$ cat config.mk
export PLATFORM = asap7
export DESIGN_NAME = pb_conditioner
export DESIGN_NICKNAME = d
export VERILOG_FILES = /design/src/rtl/pb_pkg.sv /design/src/rtl/pb_channel.sv /design/src/rtl/pb_conditioner.sv
export SDC_FILE = /design/constraint.sdc
export NUM_CORES = 1
export LEC_CHECK = 0
export ABC_CLOCK_PERIOD_IN_PS = 220
export BUFFER_PORTS_ARGS = -buffer_cell BUFx4_ASAP7_75t_R
export CORE_MARGIN = 1
export CORE_UTILIZATION = 59
export CORNER = BC
export DETAILED_ROUTE_END_ITERATION = 7
export PLACE_DENSITY = 0.93
export SLEW_MARGIN = 20
export SYNTH_ARGS = -nofsm -noshare
export SYNTH_HDL_FRONTEND = slang
export SYNTH_SLANG_ARGS = --single-unit
$ cat constraint.sdc
# times in ps, capacitances in fF
create_clock -name hz100 -period 220 [get_ports hz100]
set_clock_uncertainty 20 [all_clocks]
set_input_delay 44 -clock hz100 [delete_from_list [all_inputs] [get_ports hz100]]
set_output_delay 44 -clock hz100 [all_outputs]
set_load 3 [all_outputs]
$ cat src/rtl/pb_pkg.sv
// Shared types and defaults for the push-button conditioner.
package pb_pkg;

   // Per-channel debounce FSM state.
   typedef enum logic [1:0] {
      StIdle,
      StArming,
      StPressed,
      StDisarming
   } pb_state_t;

   localparam int unsigned PB_DEBOUNCE_DEFAULT = 3;
   localparam int unsigned PB_WIDTH_DEFAULT    = 21;

   // Bits needed to hold values 0..n-1, never less than one.
   function automatic int unsigned pb_cnt_bits(int unsigned n);
      return (n < 2) ? 1 : $clog2(n);
   endfunction

endpackage

$ cat src/rtl/pb_channel.sv
// One button channel: 2-flop synchronizer, debounce FSM, hold/repeat counters
// and registered level/press/release outputs.
module pb_channel import pb_pkg::*; #(
   parameter int unsigned DEBOUNCE_TICKS = PB_DEBOUNCE_DEFAULT,
   parameter int unsigned REPEAT_DELAY   = 0,
   parameter int unsigned REPEAT_PERIOD  = 10
) (
   input  logic hz100,
   input  logic reset,
   input  logic pb,
   output logic level,
   output logic press,
   output logic pb_release
);

   localparam int unsigned CntW  = pb_cnt_bits(DEBOUNCE_TICKS + 1);
   localparam int unsigned HoldW = pb_cnt_bits(REPEAT_DELAY + REPEAT_PERIOD + 1);
   localparam int unsigned PerW  = pb_cnt_bits(REPEAT_PERIOD);
   localparam logic [CntW-1:0]  CntLast = CntW'(DEBOUNCE_TICKS - 1);
   localparam logic [HoldW-1:0] HoldRep = HoldW'(REPEAT_DELAY);
   localparam logic [PerW-1:0]  PerLast = PerW'(REPEAT_PERIOD - 1);
   localparam bit RepeatEn = (REPEAT_DELAY != 0);

   logic             s1_q, s_q;
   pb_state_t        state_q, state_d;
   logic [CntW-1:0]  cnt_q, cnt_d;
   logic [HoldW-1:0] hold_q, hold_d;
   logic [PerW-1:0]  per_q, per_d;
   logic             level_q, press_q, rel_q;
   logic             level_d, press_d, rel_d;

   // State, counters, synchronizer and output registers.
   always_ff @(posedge hz100) begin
      if (reset) begin
         s1_q    <= 1'b0;
         s_q     <= 1'b0;
         state_q <= StIdle;
         cnt_q   <= '0;
         hold_q  <= '0;
         per_q   <= '0;
         level_q <= 1'b0;
         press_q <= 1'b0;
         rel_q   <= 1'b0;
      end else begin
         s1_q    <= pb;
         s_q     <= s1_q;
         state_q <= state_d;
         cnt_q   <= cnt_d;
         hold_q  <= hold_d;
         per_q   <= per_d;
         level_q <= level_d;
         press_q <= press_d;
         rel_q   <= rel_d;
      end
   end

   // Next-state, counter and strobe decode.
   // With repeat enabled the hold counter stops at REPEAT_DELAY; from then on
   // the period counter paces the repeats, so neither counter ever wraps.
   always_comb begin
      state_d = state_q;
      cnt_d   = cnt_q;
      hold_d  = hold_q;
      per_d   = per_q;
      press_d = 1'b0;
      rel_d   = 1'b0;
      unique case (state_q)
         StIdle: begin
            if (s_q) begin
               state_d = StArming;
               cnt_d   = CntW'(1);
            end
         end
         StArming: begin
            if (!s_q) begin
               state_d = StIdle;
               cnt_d   = '0;
            end else if (cnt_q == CntLast) begin
               state_d = StPressed;
               hold_d  = '0;
               per_d   = '0;
               press_d = 1'b1;
            end else begin
               cnt_d = cnt_q + 1'b1;
            end
         end
         StPressed: begin
            if (!s_q) begin
               state_d = StDisarming;
               cnt_d   = CntW'(1);
            end else if (RepeatEn) begin
               if (hold_q != HoldRep) begin
                  hold_d = hold_q + 1'b1;
                  if (hold_d == HoldRep) press_d = 1'b1;
               end else if (per_q == PerLast) begin
                  per_d   = '0;
                  press_d = 1'b1;
               end else begin
                  per_d = per_q + 1'b1;
               end
            end else if (hold_q != '1) begin
               hold_d = hold_q + 1'b1;
            end
         end
         StDisarming: begin
            if (s_q) begin
               state_d = StPressed;
            end else if (cnt_q == CntLast) begin
               state_d = StIdle;
               cnt_d   = '0;
               rel_d   = 1'b1;
            end else begin
               cnt_d = cnt_q + 1'b1;
            end
         end
         default: state_d = StIdle;
      endcase
      level_d = (state_d == StPressed) || (state_d == StDisarming);
   end

   assign level      = level_q;
   assign press      = press_q;
   assign pb_release = rel_q;

endmodule

$ cat src/rtl/pb_conditioner.sv
// Push-button bank conditioner: one independent pb_channel per button.
// The release strobe is named pb_release because "release" is a reserved word.
module pb_conditioner import pb_pkg::*; #(
   parameter int unsigned WIDTH          = PB_WIDTH_DEFAULT,
   parameter int unsigned DEBOUNCE_TICKS = PB_DEBOUNCE_DEFAULT,
   parameter int unsigned REPEAT_DELAY   = 0,
   parameter int unsigned REPEAT_PERIOD  = 10
) (
   input  logic             hz100,
   input  logic             reset,
   input  logic [WIDTH-1:0] pb,
   output logic [WIDTH-1:0] level,
   output logic [WIDTH-1:0] press,
   output logic [WIDTH-1:0] pb_release,
   output logic             any_press
);

   for (genvar i = 0; i < WIDTH; i++) begin : g_chan
      pb_channel #(
         .DEBOUNCE_TICKS (DEBOUNCE_TICKS),
         .REPEAT_DELAY   (REPEAT_DELAY),
         .REPEAT_PERIOD  (REPEAT_PERIOD)
      ) u_chan (
         .hz100      (hz100),
         .reset      (reset),
         .pb         (pb[i]),
         .level      (level[i]),
         .press      (press[i]),
         .pb_release (pb_release[i])
      );
   end

   assign any_press = |press;

endmodule

==> impl_metrics.tcl, run 1 <==
set metrics [dict create \
    yosysTopAreaCellShare 0.460 \
    ys_ff_latch 168 \
    syn_avg_cell_area_um2 0.129 \
    crit_cells 5 \
    fillers 815 \
    finalWeightedCongestion 0.570 \
    setup_ws_ps -46.7 \
    dieArea_um2 238 \
    max_freq_mhz 3750 \
    grt_pass1_wl_um 2710 \
    setup_viol 1 \
    finalSetupTns_ps -46.7 \
    synth.cell_area_um2 106 \
    syn-num-nets 847 \
    cp_common_cell "AND4x1" \
    wirelength_um 1720 \
    clockBufferDepth 2 \
    crit_start "g_chan[12].u_chan.press$_SDFF_PP0_" \
    grt_pass1_vias 6374 \
    crit_path_end_kind "primary output" \
    synth_ff_type "DFFHQNx1" \
    tritoncts "built" \
    grt_overflow 0 \
    drive_gt1_frac 0.409 \
    holdPathStages 4 \
    syn_inst 824 \
    r2r-end "g_chan[9].u_chan.cnt_q[1]$_SDFFE_PP0P_" \
    endpoint "any_press" \
    finish.utilization 0.701 \
    firstDrtPassIters 3 \
    violations "negative setup slack" \
    whs_ps 2.40 \
    vias 6960 \
    area_delta_synth_final_pct 16.8 \
    rsz0062_at_grt "true" \
    place_inst 912 \
    drt_iter0_drc 157 \
    peakVddDrop_mv 8.75 \
    worstPathArrival_ps 203 \
    slew_headroom 0.721 \
    initial_core_util 0.601 \
    fin_crit_ps 267 \
    clockRootBuffer "BUFx4" \
    crit_path_max_fanout 2 \
    reg2reg_depth 5 \
    fin_cells 1044 \
    cpMaxStageDelayCell "DFFHQNx1" \
    clock-sinks 168 \
    drc 0 \
    p_leak_nw 85.7 \
    critical_path_class "reg2out" \
    clkTransAtPathRegs_ps 14 \
    ys_seq_area_frac 0.460 \
    synth_cell_types 27 \
    ys_top_cells_by_area "DFFHQNx1 (46%), AND3x1 (6.6%), OA211x2 (5.7%)" \
    grtUsageTotal 0.0849 \
    die_w_um 15.4 \
    antenna_cells 0 \
    crit_path_start_kind "register" \
    cp_cell_sequence "AND4x1, AND5x1, AND4x1, NAND2x1, BUFx4f" \
    core_um2 177 \
    grt_max_degree 49 \
    r2r_start "g_chan[9].u_chan.state_q[1]$_SDFF_PP0_" \
    synthMostInstantiatedCell "DFFHQNx1" \
    cp_top_family "simple AND/OR/NAND/NOR gates" \
    fin_nets 956 \
    numCtsBuffers 17 \
    ys_warn_count 1 \
    io_pins 87 \
    hold_class "in2reg" \
    async_flop_share 0 \
    min_period_over_period 1.21 \
    run_status "finished with violations" \
    dp_hpwl_um 1110 \
    max_stage_delay_ps 39 \
    avgRoutedWirePerCell_um 1.65 \
    synthTopCellsByCount "DFFHQNx1 (168), INVx1 (130), AND3x1 (80)" \
    place.port_buffers 86 \
    tightest_slew_ps 89.2 \
    rows 49 \
    yosysTopAreaCell "DFFHQNx1" \
    drv_cap 0 \
    hold_violations 0 \
    slew_viol_final 0 \
    die_height_um 15.4 \
    final_antenna_net_count 0 \
    vias_per_cell 6.67 \
    clk_latency_ps 63 \
    htreeDepth 4 \
    r2r_setup_slack_ps 46 \
    power.density_nw_per_um2 20300 \
    cp.buffers_inverters 1 \
    crit_required_ps 156 \
]
-- logic make-up (layout without fill, tap and decap cells) --
family,Yosys count,count (layout),synth area share
simple gates,258,258,0.220
buf+inv,243,365,0.144
compound gates,134,134,0.143
xor+xnor,21,21,0.0332
flops,168,168,0.460
-- worst min-delay path by stage --
| stage | from | to | slack [ps] |
|---|---|---|---|
| CTS | pb[20] | g_chan[20].u_chan.s1_q$_SDFF_PP0_ | 0.2 |
| global placement | g_chan[4].u_chan.s1_q$_SDFF_PP0_ | g_chan[4].u_chan.s_q$_SDFF_PP0_ | 13 |
| global route | pb[17] | g_chan[17].u_chan.s1_q$_SDFF_PP0_ | 0.05 |
| detailed placement | g_chan[7].u_chan.s1_q$_SDFF_PP0_ | g_chan[7].u_chan.s_q$_SDFF_PP0_ | 13 |
| finish | pb[17] | g_chan[17].u_chan.s1_q$_SDFF_PP0_ | 2 |
| floorplan | g_chan[0].u_chan.s1_q$_SDFF_PP0_ | g_chan[0].u_chan.s_q$_SDFF_PP0_ | 13 |
-- placed cells by master (no fill, tap or decap), drive strengths merged --
cell,instances
AOI211,6
OA21,36
OR4,22
BUF,215
CKINVDC,1
DFFHQN,168
AND3,80
OR2,3
AO221,10
AND5,1
AOI21,1
NAND2,38
OR3,26
AND4,13
INV,149
XOR2,11
NOR2,53
AND2,22
XNOR2,10
OA211,52
AO21,19
OAI21,10
-- per-layer routing --
layer  global-route usage  routed length [um]  share of wire  up-vias
M1                      -                   -              -     2831
M2                  0.178                 643           0.37     3699
M3                  0.178                 886           0.52      358
M4                 0.0276                 129          0.075       72
M5                 0.0286                  58          0.034        0
M6                      0                   0              0        0
M7                      0                   0              0        -
-- registers in the layout, summed over array words and instances, names as in the netlist --
signal	count
g_chan.u_chan.cnt_q	42
g_chan.u_chan.level	12
g_chan.u_chan.pb_release	21
g_chan.u_chan.press	21
g_chan.u_chan.s1_q	21
g_chan.u_chan.s_q	21
g_chan.u_chan.state_q	30
-- metrics by stage --
stage	power (mW)	instance area [um^2]	setup WS (ps)
finish	2.52	124	-46.7
global placement	1.37	110	10.1
detailed placement	1.38	110	9.98
floorplan	1.36	106	33.6
global route	2.57	124	-54.6
CTS	2.52	119	-50.0
-- worst register-to-register path, stage delays in order (launching register included) --
cell and delay (ps):
DFFHQNx2 50, BUFx3 20, XNOR2x1 19, OR4x1 31, OAI21x1 7, OA21x2 18
-- area by class of cell --
type                            count  area (um^2)  area share
Sequential cell                   168         49.3       0.397
Multi-Input combinational cell    413         42.1       0.339
Timing Repair Buffer              191         17.3       0.139
Inverter                          142         6.52      0.0524
Clock buffer                       24         5.13      0.0413
Tap cell                           98         2.86      0.0230
Clock inverter                      8         1.04     0.00833
-- timing repair --
action / in CTS / in global routing
endpoints found under the setup margin: 18 / 22
hold buffers: 43 / 19
gates resized for setup: 18 / 5
setup buffers: 0 / 38
pin swaps: 3 / 2
hold endpoints to repair: 21 / 19
-- power by group --
group / total, mW / internal (mW) / switching, mW / leakage (nW)
combinational: 0.150 / 0.0859 / 0.0639 / 51.7
clock: 1.16 / 0.686 / 0.470 / 5.60
sequential: 1.22 / 1.18 / 0.0341 / 28.4
total: 2.52 / 1.96 / 0.568 / 85.7
Note: power is estimated with default switching activity, not from simulation.
==> run 2: changes to the inputs <==
--- a/config.mk
+++ b/config.mk
@@ -12,6 +12,7 @@
 export CORNER = BC
 export DETAILED_ROUTE_END_ITERATION = 7
 export PLACE_DENSITY = 0.93
+export SKIP_CTS_REPAIR_TIMING = 1
 export SLEW_MARGIN = 20
 export SYNTH_ARGS = -nofsm -noshare
 export SYNTH_HDL_FRONTEND = slang
==> run 2 against run 1 <==
The flow still finishes with violations (negative setup slack). Non-clock buffer count is 1 lower. Sequential share of layout area is essentially flat. Via count fell by 1.2%. Sequential power hardly changed. Count of clock-buffer cells in the layout is the same. Routed wire length up 0.87%. Critical path type unchanged. Largest cell class unchanged. Largest power group unchanged. Highest routed layer unchanged.
==> impl_metrics.tcl, run 2 (synthesized netlist as in run 1, its figures left out) <==
set metrics [dict create \
    min_period_over_period 1.21 \
    slew_headroom 0.718 \
    antenna_cells 0 \
    crit_path_start_kind "register" \
    clockRootBuffer "BUFx4" \
    rsz0062_at_grt "true" \
    dp_hpwl_um 1110 \
    firstDrtPassIters 4 \
    clock-sinks 168 \
    dr_wl_m4_um 127 \
    htreeDepth 4 \
    place.port_buffers 86 \
    whs_ps 2.76 \
    power.share.clock 0.458 \
    critical_path_class "reg2out" \
    place_area_um2 110 \
    finalWeightedCongestion 0.570 \
    crit_required_ps 156 \
    avgRoutedWirePerCell_um 1.66 \
    wirelength_um 1730 \
    worstPathArrival_ps 203 \
    largest_register "g_chan.u_chan.cnt_q" \
    switching_share 0.225 \
    crit_path_max_fanout 2 \
    final_common_cell "DFFHQNx1" \
    intPower_mw 1.95 \
    grt_pass1_wl_um 2630 \
    dr_wl_m3_um 903 \
    highest_layer "M5" \
    fin_crit_ps 267 \
    rows 49 \
    dieArea_um2 238 \
    final_antenna_net_count 0 \
    power.density_nw_per_um2 20300 \
    numCtsBuffers 17 \
    max_freq_mhz 3750 \
    tritoncts "built" \
    violations "negative setup slack" \
    final_area_um2 124 \
    drv_cap 0 \
    initial_core_util 0.601 \
    drt_iter0_drc 178 \
    tightest_slew_ps 90.3 \
    hold_class "in2reg" \
    crit_path_end_kind "primary output" \
    grt_max_degree 49 \
    clk_latency_ps 63 \
    pre_cts_ws_ps 9.98 \
    io_pins 87 \
    setup_viol 1 \
    clockBufferDepth 2 \
    fin_nets 955 \
    p_switching_mw 0.569 \
    hold_violations 0 \
    die_height_um 15.4 \
    grt_pass1_vias 6144 \
    fillers 804 \
    comb_power_share 0.059 \
    p_seq_frac 0.482 \
    total_power_mw 2.52 \
    p_leak_nw 85.6 \
    run_status "finished with violations" \
    largest_register_ffs 42 \
    die_w_um 15.4 \
    core_um2 177 \
    grt_overflow 0 \
    peakVddDrop_mv 8.83 \
    place_inst 912 \
    drt-m2-wl_um 648 \
    r2r_setup_slack_ps 45 \
    finish.utilization 0.701 \
    drc 0 \
    final_cell_mix "DFFHQNx1 (147), INVx1 (130), BUFx4 (86)" \
    grtUsageTotal 0.0825 \
    finalSetupTns_ps -46.7 \
    slew_viol_final 0 \
    area_delta_synth_final_pct 16.7 \
    fin_cells 1043 \
    setup_ws_ps -46.7 \
    vias_per_cell 6.60 \
    reg_top3 "g_chan.u_chan.cnt_q (42), g_chan.u_chan.state_q (30)" \
    clkTransAtPathRegs_ps 14 \
    vias 6879 \
    drive_gt1_frac 0.407 \
]
==> run 2: cell types whose count changed in the layout (fill, tap and decap cells not counted), sizes merged <==
cell,delta
BUF,-1
==> run 2: worst max-delay path: stages (launching register included) <==
cell and delay, ps:
DFFHQNx1 40, AND4x1 23, AND5x1 27, AND4x1 27
NAND2x1 9, BUFx4f 15
==> run 2: final cells by class <==
type                            count  area, um^2  share of cell area
Clock buffer                       24        5.13              0.0413
Clock inverter                      8        1.04             0.00834
Inverter                          142        6.50              0.0524
Multi-Input combinational cell    413        42.1               0.339
Sequential cell                   168        49.3               0.397
Tap cell                           98        2.86              0.0230
Timing Repair Buffer              190        17.2               0.139
==> run 2: power groups by stage <==
stage | Clock [mW] | Combinational [mW] | Sequential [mW]
after floorplan | 0 | 0.115 | 1.24
after global placement | 0 | 0.121 | 1.25
after detailed placement | 0 | 0.123 | 1.25
after CTS | 1.17 | 0.123 | 1.22
after global routing | 1.20 | 0.156 | 1.22
final | 1.16 | 0.149 | 1.22
==> run 2: final timing paths <==
path	start	to	depth (start not counted)
min reg2reg	g_chan[13].u_chan.s1_q$_SDFF_PP0_	g_chan[13].u_chan.s_q$_SDFF_PP0_	1
max	g_chan[12].u_chan.press$_SDFF_PP0_	any_press	5
min	reset	g_chan[13].u_chan.state_q[0]$_SDFF_PP0_	3
max reg2reg	g_chan[9].u_chan.state_q[1]$_SDFF_PP0_	g_chan[9].u_chan.cnt_q[1]$_SDFFE_PP0P_	5
==> run 2: per-layer routing <==
metal  vias to the layer above  GRT usage
M5                           0     0.0276
M6                           0          0
M7                           -          0
M4                          73     0.0287
M3                         332      0.169
M2                        3646      0.176
M1                        2828          -
==> run 3: changes to the inputs <==
--- a/config.mk
+++ b/config.mk
@@ -8,10 +8,10 @@
 export ABC_CLOCK_PERIOD_IN_PS = 220
 export BUFFER_PORTS_ARGS = -buffer_cell BUFx4_ASAP7_75t_R
 export CORE_MARGIN = 1
-export CORE_UTILIZATION = 59
+export CORE_UTILIZATION = 47
 export CORNER = BC
 export DETAILED_ROUTE_END_ITERATION = 7
-export PLACE_DENSITY = 0.93
+export PLACE_DENSITY = 0.79
 export SKIP_CTS_REPAIR_TIMING = 1
 export SLEW_MARGIN = 20
 export SYNTH_ARGS = -nofsm -noshare
==> run 3 against run 2 <==
The run still ends with negative setup slack unresolved. Sequential share of layout area decreased by 0.41 points. Via count fell by 1.2%. Hold slack improved by 0.81 ps. Sequential power is essentially flat.
==> impl_metrics.tcl, run 3 (synthesized netlist as in run 1, its figures left out) <==
set metrics [dict create \
    peakVddDrop_mv 10.6 \
    tightest_slew_ps 86.0 \
    crit_path_end_kind "primary output" \
    p_leak_nw 87.2 \
    cp.buffers_inverters 1 \
    power.share.clock 0.471 \
    largest_register_ffs 42 \
    grt_overflow 0 \
    critical_path_class "reg2out" \
    place.port_buffers 86 \
    setup_viol 1 \
    rsz0062_at_grt "true" \
    place_inst 924 \
    vias_per_cell 6.39 \
    total_power_mw 2.58 \
    max_stage_delay_ps 41 \
    p_switching_mw 0.568 \
    fin_nets 963 \
    largest_register "g_chan.u_chan.cnt_q" \
    finalWeightedCongestion 0.543 \
    crit_required_ps 156 \
    antenna_cells 0 \
    area_delta_synth_final_pct 17.9 \
    worstPathArrival_ps 201 \
    cp_common_cell "AND4x1" \
    drt_iter0_drc 137 \
    clockBufferDepth 2 \
    grtUsageTotal 0.0682 \
    min_period_over_period 1.20 \
    cp_top_family "simple AND/OR/NAND/NOR gates" \
    clock-sinks 168 \
    clk_latency_ps 63 \
    clockRootBuffer "BUFx4" \
    reg_top3 "g_chan.u_chan.cnt_q (42), g_chan.u_chan.state_q (30)" \
    vias 6795 \
    setup_ws_ps -44.6 \
    comb_power_share 0.057 \
    crit_path_max_fanout 2 \
    dp_hpwl_um 1130 \
    tritoncts "built" \
    final_common_cell "DFFHQNx1" \
    max_freq_mhz 3780 \
    violations "negative setup slack" \
    numCtsBuffers 17 \
    die_height_um 17.0 \
    wirelength_um 1680 \
    final_cell_mix "DFFHQNx1 (147), INVx1 (130), BUFx4 (86)" \
    core_um2 223 \
    firstDrtPassIters 4 \
    run_status "finished with violations" \
    hold_class "in2reg" \
    io_pins 87 \
    slew_viol_final 0 \
    cpMaxStageDelayCell "DFFHQNx1" \
    grt_pass1_wl_um 2600 \
    fin_crit_ps 265 \
    drc 0 \
    drv_cap 0 \
    cp_cell_sequence "AND4x1, AND5x1, AND4x1, NAND2x1, BUFx4f" \
    slew_headroom 0.731 \
    intPower_mw 2.01 \
    place_area_um2 110 \
    fin_cells 1063 \
    grt_pass1_vias 5849 \
    drive_gt1_frac 0.412 \
    p_seq_frac 0.472 \
    power.density_nw_per_um2 20600 \
    initial_core_util 0.477 \
    htreeDepth 4 \
    grt_max_degree 55 \
    final_area_um2 125 \
    hold_violations 0 \
    clkTransAtPathRegs_ps 12 \
    crit_path_start_kind "register" \
    avgRoutedWirePerCell_um 1.58 \
    die_w_um 17.0 \
    dieArea_um2 291 \
    rows 55 \
    switching_share 0.220 \
    final_antenna_net_count 0 \
]
[run 3: cell count changes in the layout (fill, tap and decap cells not counted)]
cell    change
BUFx24      +2
BUFx3      +10
BUFx6f      -2
INVx5       -2
BUFx12      -2
INVx3       +2
[run 3: final cells by class]
class	count	area [um^2]
fillers	1031	97.5
flip-flops and latches	168	49.3
multi-input cells	413	42.1
repair buffers	198	17.8
inverters	142	6.50
clock buffers	24	5.54
well taps	110	3.21
clock inverters	8	0.977
[run 3: per-layer routing]
layer,global-route usage,wire (um),vias to the layer above
M1,-,-,2847
M2,0.160,676,3558
M3,0.129,812,336
M4,0.0310,151,54
M5,0.0157,43,0
M6,0,0,0
M7,0,0,-
[run 3: power by group through the flow]
| stage | Sequential (mW) | Clock, mW | Combinational [mW] |
|---|---|---|---|
| after CTS | 1.22 | 1.23 | 0.122 |
| after floorplan | 1.24 | 0 | 0.115 |
| after detailed placement | 1.25 | 0 | 0.122 |
| final | 1.22 | 1.22 | 0.147 |
| after global placement | 1.25 | 0 | 0.120 |
| after global routing | 1.22 | 1.26 | 0.154 |
[run 3: worst paths after layout]
path,start,to,slack [ps],cells after the start
setup / recovery,g_chan[12].u_chan.press$_SDFF_PP0_,any_press,-45,5
hold / removal,pb[2],g_chan[2].u_chan.s1_q$_SDFF_PP0_,4,4
setup reg to reg,g_chan[9].u_chan.state_q[1]$_SDFF_PP0_,g_chan[9].u_chan.cnt_q[1]$_SDFFE_PP0P_,48,5
hold reg to reg,g_chan[13].u_chan.s1_q$_SDFF_PP0_,g_chan[13].u_chan.s_q$_SDFF_PP0_,10,1
[run 3: through the flow]
step | worst slack, ps | hold WS, ps | util | TNS, ps
finish | -44.6 | 3.57 | 0.563 | -44.6
global route | -53.7 | -0.0153 | 0.563 | -53.7
CTS | -57.8 | -23.7 | 0.523 | -92.4
detailed placement | 8.62 | 13.2 | 0.494 | 0
global placement | 10.6 | 12.9 | 0.494 | 0
floorplan | 33.6 | 12.7 | - | 0
[run 3: worst min-delay path: stages]
cell    delay (ps)
BUFx2           11
BUFx4           17
BUFx2           13
AND2x2          13
